### src/rtl/mac_acc_multi.sv
`default_nettype none
// ============================================================================
// Module   : mac_acc_multi
// Purpose  : Multi-channel signed multiply-accumulate. Operand pairs enter via
//            a valid/ready handshake, are multiplied in a pipeline and summed
//            into one of NCH per-channel accumulators (saturate or wrap,
//            sticky overflow). A sample flagged "last" emits that channel's
//            result and restarts the channel from zero.
// Ports    : clk, n_rst          - clock, asynchronous active-low reset
//            sat_en, clr         - arithmetic mode, synchronous clear-all
//            in_valid/in_ready   - input handshake
//            in_a, in_b          - signed operands (DW bits)
//            in_ch, in_last      - target channel, end-of-frame marker
//            out_valid/out_ready - result handshake
//            out_data, out_ch    - signed result (2*DW bits) and its channel
//            out_ovf             - sticky overflow flag of the frame
// Revision : 1.0 - initial release
// ============================================================================
module mac_acc_multi #(
   parameter int DW  = 32,
   parameter int NCH = 4,
   parameter int CW  = 2
) (
   input  logic            clk,
   input  logic            n_rst,
   input  logic            sat_en,
   input  logic            clr,
   input  logic            in_valid,
   output logic            in_ready,
   input  logic [DW-1:0]   in_a,
   input  logic [DW-1:0]   in_b,
   input  logic [CW-1:0]   in_ch,
   input  logic            in_last,
   output logic            out_valid,
   input  logic            out_ready,
   output logic [2*DW-1:0] out_data,
   output logic [CW-1:0]   out_ch,
   output logic            out_ovf
);

   localparam int AW = 2 * DW;
   localparam logic [AW-1:0] C_MAX = {1'b0, {(AW-1){1'b1}}};
   localparam logic [AW-1:0] C_MIN = {1'b1, {(AW-1){1'b0}}};

   // A pending, unaccepted result freezes the whole pipeline.
   logic w_stall;
   assign w_stall  = out_valid && !out_ready;
   assign in_ready = !w_stall;

   // ---------------- S1: operand capture ----------------
   logic          r_s1_v, r_s1_last, r_s1_sat;
   logic [DW-1:0] r_s1_a, r_s1_b;
   logic [CW-1:0] r_s1_ch;

   always_ff @(posedge clk or negedge n_rst) begin
      if (!n_rst) begin
         r_s1_v    <= 1'b0;
         r_s1_last <= 1'b0;
         r_s1_sat  <= 1'b0;
         r_s1_a    <= '0;
         r_s1_b    <= '0;
         r_s1_ch   <= '0;
      end else if (!w_stall) begin
         r_s1_v    <= in_valid;
         r_s1_last <= in_last;
         r_s1_sat  <= sat_en;
         r_s1_a    <= in_a;
         r_s1_b    <= in_b;
         r_s1_ch   <= in_ch;
      end
   end

   // ---------------- S2: full-width product ----------------
   // Operands are sign-extended to AW first; the exact product always fits.
   logic signed [AW-1:0] w_a_ext, w_b_ext, w_prod;
   assign w_a_ext = {{DW{r_s1_a[DW-1]}}, r_s1_a};
   assign w_b_ext = {{DW{r_s1_b[DW-1]}}, r_s1_b};
   assign w_prod  = w_a_ext * w_b_ext;

   logic          r_s2_v, r_s2_last, r_s2_sat;
   logic [AW-1:0] r_s2_p;
   logic [CW-1:0] r_s2_ch;

   always_ff @(posedge clk or negedge n_rst) begin
      if (!n_rst) begin
         r_s2_v    <= 1'b0;
         r_s2_last <= 1'b0;
         r_s2_sat  <= 1'b0;
         r_s2_p    <= '0;
         r_s2_ch   <= '0;
      end else if (!w_stall) begin
         r_s2_v    <= r_s1_v;
         r_s2_last <= r_s1_last;
         r_s2_sat  <= r_s1_sat;
         r_s2_p    <= w_prod;
         r_s2_ch   <= r_s1_ch;
      end
   end

   // ---------------- S3: read-modify-write stage ----------------
   logic          r_s3_v, r_s3_last, r_s3_sat;
   logic [AW-1:0] r_s3_p;
   logic [CW-1:0] r_s3_ch;

   always_ff @(posedge clk or negedge n_rst) begin
      if (!n_rst) begin
         r_s3_v    <= 1'b0;
         r_s3_last <= 1'b0;
         r_s3_sat  <= 1'b0;
         r_s3_p    <= '0;
         r_s3_ch   <= '0;
      end else if (!w_stall) begin
         r_s3_v    <= r_s2_v;
         r_s3_last <= r_s2_last;
         r_s3_sat  <= r_s2_sat;
         r_s3_p    <= r_s2_p;
         r_s3_ch   <= r_s2_ch;
      end else if (clr) begin
         // A frozen S3 sample loses to clr exactly as an unfrozen one would.
         r_s3_v    <= 1'b0;
      end
   end

   logic [AW-1:0] r_acc [NCH];
   logic [NCH-1:0] r_ovf;

   logic          w_ch_ok, w_hit, w_of;
   logic [CW-1:0] w_idx;
   logic [AW-1:0] w_acc_rd, w_res;
   logic [AW:0]   w_sum;

   // Out-of-range channels still flow through but never touch the array.
   assign w_ch_ok  = int'(r_s3_ch) < NCH;
   assign w_idx    = w_ch_ok ? r_s3_ch : '0;
   assign w_hit    = r_s3_v && w_ch_ok && !w_stall && !clr;
   assign w_acc_rd = r_acc[w_idx];

   // One guard bit: overflow whenever the top two sum bits disagree.
   assign w_sum = {w_acc_rd[AW-1], w_acc_rd} + {r_s3_p[AW-1], r_s3_p};
   assign w_of  = w_sum[AW] ^ w_sum[AW-1];

   always_comb begin
      w_res = w_sum[AW-1:0];
      if (w_of && r_s3_sat) begin
         w_res = w_sum[AW] ? C_MIN : C_MAX;
      end
   end

   always_ff @(posedge clk or negedge n_rst) begin
      if (!n_rst) begin
         for (int i = 0; i < NCH; i++) begin
            r_acc[i] <= '0;
         end
         r_ovf <= '0;
      end else if (clr) begin
         for (int i = 0; i < NCH; i++) begin
            r_acc[i] <= '0;
         end
         r_ovf <= '0;
      end else if (w_hit) begin
         if (r_s3_last) begin
            r_acc[w_idx] <= '0;
            r_ovf[w_idx] <= 1'b0;
         end else begin
            r_acc[w_idx] <= w_res;
            r_ovf[w_idx] <= r_ovf[w_idx] | w_of;
         end
      end
   end

   // Result register; w_hit already excludes the stalled case, so a pending
   // result is never overwritten.
   always_ff @(posedge clk or negedge n_rst) begin
      if (!n_rst) begin
         out_valid <= 1'b0;
         out_data  <= '0;
         out_ch    <= '0;
         out_ovf   <= 1'b0;
      end else begin
         if (out_valid && out_ready) begin
            out_valid <= 1'b0;
         end
         if (w_hit && r_s3_last) begin
            out_valid <= 1'b1;
            out_data  <= w_res;
            out_ch    <= r_s3_ch;
            out_ovf   <= r_ovf[w_idx] | w_of;
         end
      end
   end

endmodule
`default_nettype wire

### config.mk
export PLATFORM = asap7
export DESIGN_NAME = mac_acc_multi
export DESIGN_NICKNAME = d
export VERILOG_FILES = /design/src/rtl/mac_acc_multi.sv
export SDC_FILE = /design/constraint.sdc
export NUM_CORES = 2
export LEC_CHECK = 0
export BUFFER_PORTS_ARGS = -buffer_cell BUFx2_ASAP7_75t_R
export CAP_MARGIN = 20
export CORE_ASPECT_RATIO = 0.8
export CORE_MARGIN = 1.5
export CORE_UTILIZATION = 40
export CORNER = WC
export DETAILED_ROUTE_END_ITERATION = 10
export SYNTH_ARGS = -nofsm -noshare
export SYNTH_HDL_FRONTEND = slang
export SYNTH_SLANG_ARGS = --single-unit
### constraint.sdc
# times in ps, capacitances in fF
create_clock -name clk -period 1750 [get_ports clk]
set_clock_uncertainty 20 [all_clocks]
set_input_delay 87.5 -clock clk [delete_from_list [all_inputs] [get_ports clk]]
set_output_delay 87.5 -clock clk [all_outputs]
set_load 2 [all_outputs]
Word-level counts from Yosys, hierarchy flattened
Index checks and enable logic that the tools add are counted.

Multiplexer cells: 23. Magnitude comparators: 4. Multiply operators: 1. Bitwise gates (word level): 7. Equal/unequal tests: 1. Add/subtract/negate cells: 1. Reductions and logical operators: 13.

Operators with widths (number): $mux W256 (3); $mux W64 (5); $and A256 B256 Y256 (1); $bwmux W256 (1); $not A256 Y256 (1); $bmux W64 S2 (1); $demux W64 S2 (1); $add A64 B64 Y65 (1); $mul A32 B32 Y64 (1); $mux W4 (3); $logic_and A1 B1 Y1 (8); $mux W1 (6); $and A4 B4 Y4 (1); $bwmux W4 (1); $not A4 Y4 (1); $reduce_bool A2 Y1 (2); $ge A3 B3 Y1 const B (1); $logic_not A1 Y1 (3); $lt A2 B3 Y1 const B (1); $lt A3 B1 Y1 const B (1); $not A2 Y3 (1); $bmux W1 S2 (1); $demux W1 S2 (1); $ge A2 B1 Y1 const B (1); other kinds (3) (3).

Register bits after elaboration: 535. Input bits: 73. Output and inout port bits: 69. Word-level logic and storage cells: 75.

Depth between registers and ports, before layout
Word-level depth: 12. Depth in mapped cells: 37. Depth with buffers taken out: 32.

Least setup slack after synthesis
OpenSTA, ideal clock, no wires.

Path kind: flip-flop to flip-flop. Start point: register r_s1_a[31]. End point: register r_s2_p[63]. Cell stages (with the launch flop): 31. Clock period less this slack: 1822.3 ps. Buffers on the path: 5. Required time: 1717.9 ps. Setup slack: -72.3 ps. Arrival: 1790.2 ps. Library setup time: 12.1 ps. Cell sequence: DFFASRHQNx1 BUFx2 BUFx2 BUFx2 BUFx2 OR2x2 FAx1 BUFx2 INVx1 FAx1 FAx1 INVx1 FAx1 INVx1 FAx1 INVx1 FAx1 INVx1 FAx1 XOR2x2 AND2x2 AND2x2 AO221x1 AO21x1 OA21x2 AO21x1 AO221x1 AOI21x1 OA21x2 XNOR2x2 AO21x1.

Cells in the longest elaborated chain, start to end: 1.

RTL lines: start: declaration (RTL line 52) `logic [DW-1:0] r_s1_a, r_s1_b;`; start signal: assignment (RTL line 67) `r_s1_a <= in_a;`; $mul A32 B32 Y64 (RTL line 78) `assign w_prod = w_a_ext * w_b_ext;`; end signal: assignment (RTL line 95) `r_s2_p <= w_prod;`; end: declaration (RTL line 81) `logic [AW-1:0] r_s2_p;`.

Every way passes these cells. A chain may end at the register's enable or synchronous reset.

Final worst setup path
Start point: register r_s1_a[16]. End point: register r_s2_p[63].

The elaborated chain is that of the path after synthesis.

==> run_results.csv <==
group,metric,value,unit
global_routing,grt_pass1_vias,60800,
critical_path,end_kind,"register",
run_status,status,"completed",
layout,drive_above_1_share,24.8,%
global_routing,overflow,0,
global_routing,grt_usage,9.90,%
placement,io_buffers,141,
synth,syn_area,949,µm²
clocking,path_clk_slew,20,ps
synth,synth_ff_type,"DFFASRHQNx1",
placement,hpwlAfterDp,17.5,mm
critical_path,crit_fanout,25,
layout,finalNetCount,9940,
synth,ys_seq_elements,535,
layout,fin_area,1030,µm²
layout,final_core_util,43.9,%
floorplanning,initial_utilization,40.4,%
clocking,clockBufferDepth,3,
placement,dpl_cell_area,987,µm²
route,wl_per_cell,2.36,µm
global_routing,grt_first_pass_wirelength,34.2,mm
placement,dp.cells,8999,
timing,finalSetupViolCount,0,
critical_path,critPathMostFrequentCell,"FAx1",
route,vias_per_cell,7.02,
placement,gp_congestion,0.593,
clocking,clk_latency,125,ps
layout,final_common_cell,"INVx1",
route,vias,65600,
floorplanning,ios,142,
synth,ys_types,47,
timing,hold_viol,0,
route,drtAntennaViolNets,0,
route,route.m3.wl,10.1,mm
layout,area_growth,8.80,%
timing,worst_pin_slew,269,ps
critical_path,startpoint_type,"register",
flow_run,drv_cap,0,
floorplanning,dieArea,2680,µm²
critical_path,worst_path_max_delay_cell,"FAx1",
route,drc,0,
layout,layout_common_cells,"INVx1 (2128), NOR2x1 (1234), FAx1 (1039)",
synth,async_flop_share,100,%
critical_path,max_stage_delay,123,ps
clocking,htreeDepth,2,
route,wirelength,22.1,mm
timing,hold_ws,17.9,ps
clocking,cts-buffers-inserted,37,
timing,slew_violations,0,
layout,antenna_cells,0,
timing,rsz0062_at_grt,"yes",
synth,syn_inst,8055,
synth,synth.avg_cell_area,0.118,µm²
clocking,cts_sinks,535,
critical_path,worstPathArrival,1815,ps
route,wl_m4,3.07,mm
hold_path,min_path_type,"in2reg",
timing,slew_headroom,16.1,%
synth,yosysSeqAreaShare,21.4,%
synth,yosysWarnings,1,
route,m2_length,8.62,mm
clocking,cts_tree,"done",
floorplanning,die_w,57.5,µm
route,drtPass1Iterations,6,
layout,instances_no_fill,9339,
timing,layout_min_cycle_time,1726,ps
route,drt-initial-drc-count,1828,
global_routing,grt_max_degree,70,
timing,max_freq,0.579,GHz
clocking,root_buffer,"BUFx16f",
floorplanning,core_area,2350,µm²
floorplanning,row_count,160,
timing,fin_crit_sh,98.6,%
floorplanning,die_height,46.6,µm
critical_path,setup.worst_path.class,"reg2reg",
critical_path,cp.required,1838,ps
## flip-flops by register name (all words and copies together), names as in the netlist, 4 cells and up
| register | count |
|---|---|
| r_s2_p | 64 |
| r_s1_a | 32 |
| r_s3_p | 64 |
| r_s1_b | 32 |
| r_ovf | 4 |
| r_acc | 256 |
| out_data | 64 |
## synth_stat cells, drive strengths merged, types with 7 or more instances
master	count	area, µm²
OA211	98	11.4
AND3	54	4.72
AND4	14	1.44
NAND2	217	19.0
AO221	15	2.19
OA21	220	22.5
AND5	7	0.816
AO32	10	1.17
OAI22	206	30.0
AO21	367	32.2
XOR2	161	25.8
XNOR2	283	45.5
AND2	272	23.9
OAI21	47	5.48
AOI211	9	1.57
OR3	124	10.8
BUF	491	37.1
AOI21	86	10.0
INV	2135	93.4
OR2	221	19.3
FA	1039	212
NOR2	1252	110
OR4	15	1.53
MAJ	146	19.2
DFFASRHQN	535	203
## final cells by class
class | instances | area (µm²)
Sequential cell | 535 | 203
Clock buffer | 55 | 18.3
Clock inverter | 13 | 3.32
Tap cell | 482 | 14.1
Inverter | 2135 | 93.5
Tie cell | 535 | 23.4
Fill cell | 12000 | 1320
Multi-Input combinational cell | 4893 | 616
Timing Repair Buffer | 691 | 60.9
## critical path: cells and delay by family (launching register included)
kind	cells	cell delay [ps]
AO/OA/AOI/OAI	8	317
XOR/XNOR	2	125
adder cells (fa/ha/maj)	8	717
buffers and inverters	7	270
flip-flops	1	115
AND/OR/NAND/NOR	3	125
## logic make-up (layout without fill, tap and decap cells)
| family | Yosys count | after routing | synth area share (%) |
|---|---|---|---|
| buffers and inverters | 2626 | 2894 | 13.7 |
| and+or+nand+nor | 2185 | 2185 | 20.3 |
| adders and majority gates | 1185 | 1185 | 24.4 |
| AOI/OAI and AO/OA | 1079 | 1079 | 12.7 |
| DFF | 535 | 535 | 21.4 |
| xor gates and xnor gates | 444 | 444 | 7.52 |
| other | 1 | 535 | 0.00461 |
## timing repair
action / 4_1_cts / 5_1_grt
setup buffers: 9 / 119
hold buffers: 141 / 0
cloned: 0 / 4
setup endpoints to repair: 8 / 13
hold endpoints to repair: 152 / 0
pin swaps: 10 / 87
## per-layer routing
metal	vias to the layer above	GRT usage [%]	share of wire, %
M1	22400	-	-
M4	202	2.91	14
M5	2	0.827	1.1
M7	-	0	0
M3	4541	18.3	46
M6	0	0	0.0091
M2	38500	26.7	39
## path summary, 6_finish.rpt
| path | start | end | slack (ps) | cells past startpoint |
|---|---|---|---|---|
| min in group asynchronous | n_rst | out_data[57]$_DFFE_PN0P_ | 21 | 3 |
| worst max-delay path | r_s1_a[16]$_DFFE_PN0N_ | r_s2_p[63]$_DFFE_PN0N_ | 24 | 28 |
| worst min-delay path | out_ready | r_s2_p[39]$_DFFE_PN0N_ | 18 | 4 |
| max in group asynchronous | n_rst | r_s1_a[16]$_DFFE_PN0N_ | 1346 | 5 |
| worst max register to register | r_s1_a[16]$_DFFE_PN0N_ | r_s2_p[63]$_DFFE_PN0N_ | 24 | 28 |
| worst min register to register | r_s2_v$_DFFE_PN0N_ | r_s3_v$_DFFE_PN0P_ | 58 | 1 |
## per-stage QoR
step,setup slack [ps],TNS (ps)
after global routing,-36.3,-243
after detailed placement,-37.6,-155
after global placement,-13.4,-63.8
final,23.8,0
after floorplan,2.84,0
after CTS,0.424,0
Power is left out: the tool's default activity adds up to more than one toggle a clock period on the data nets, which glitch-free logic cannot reach.
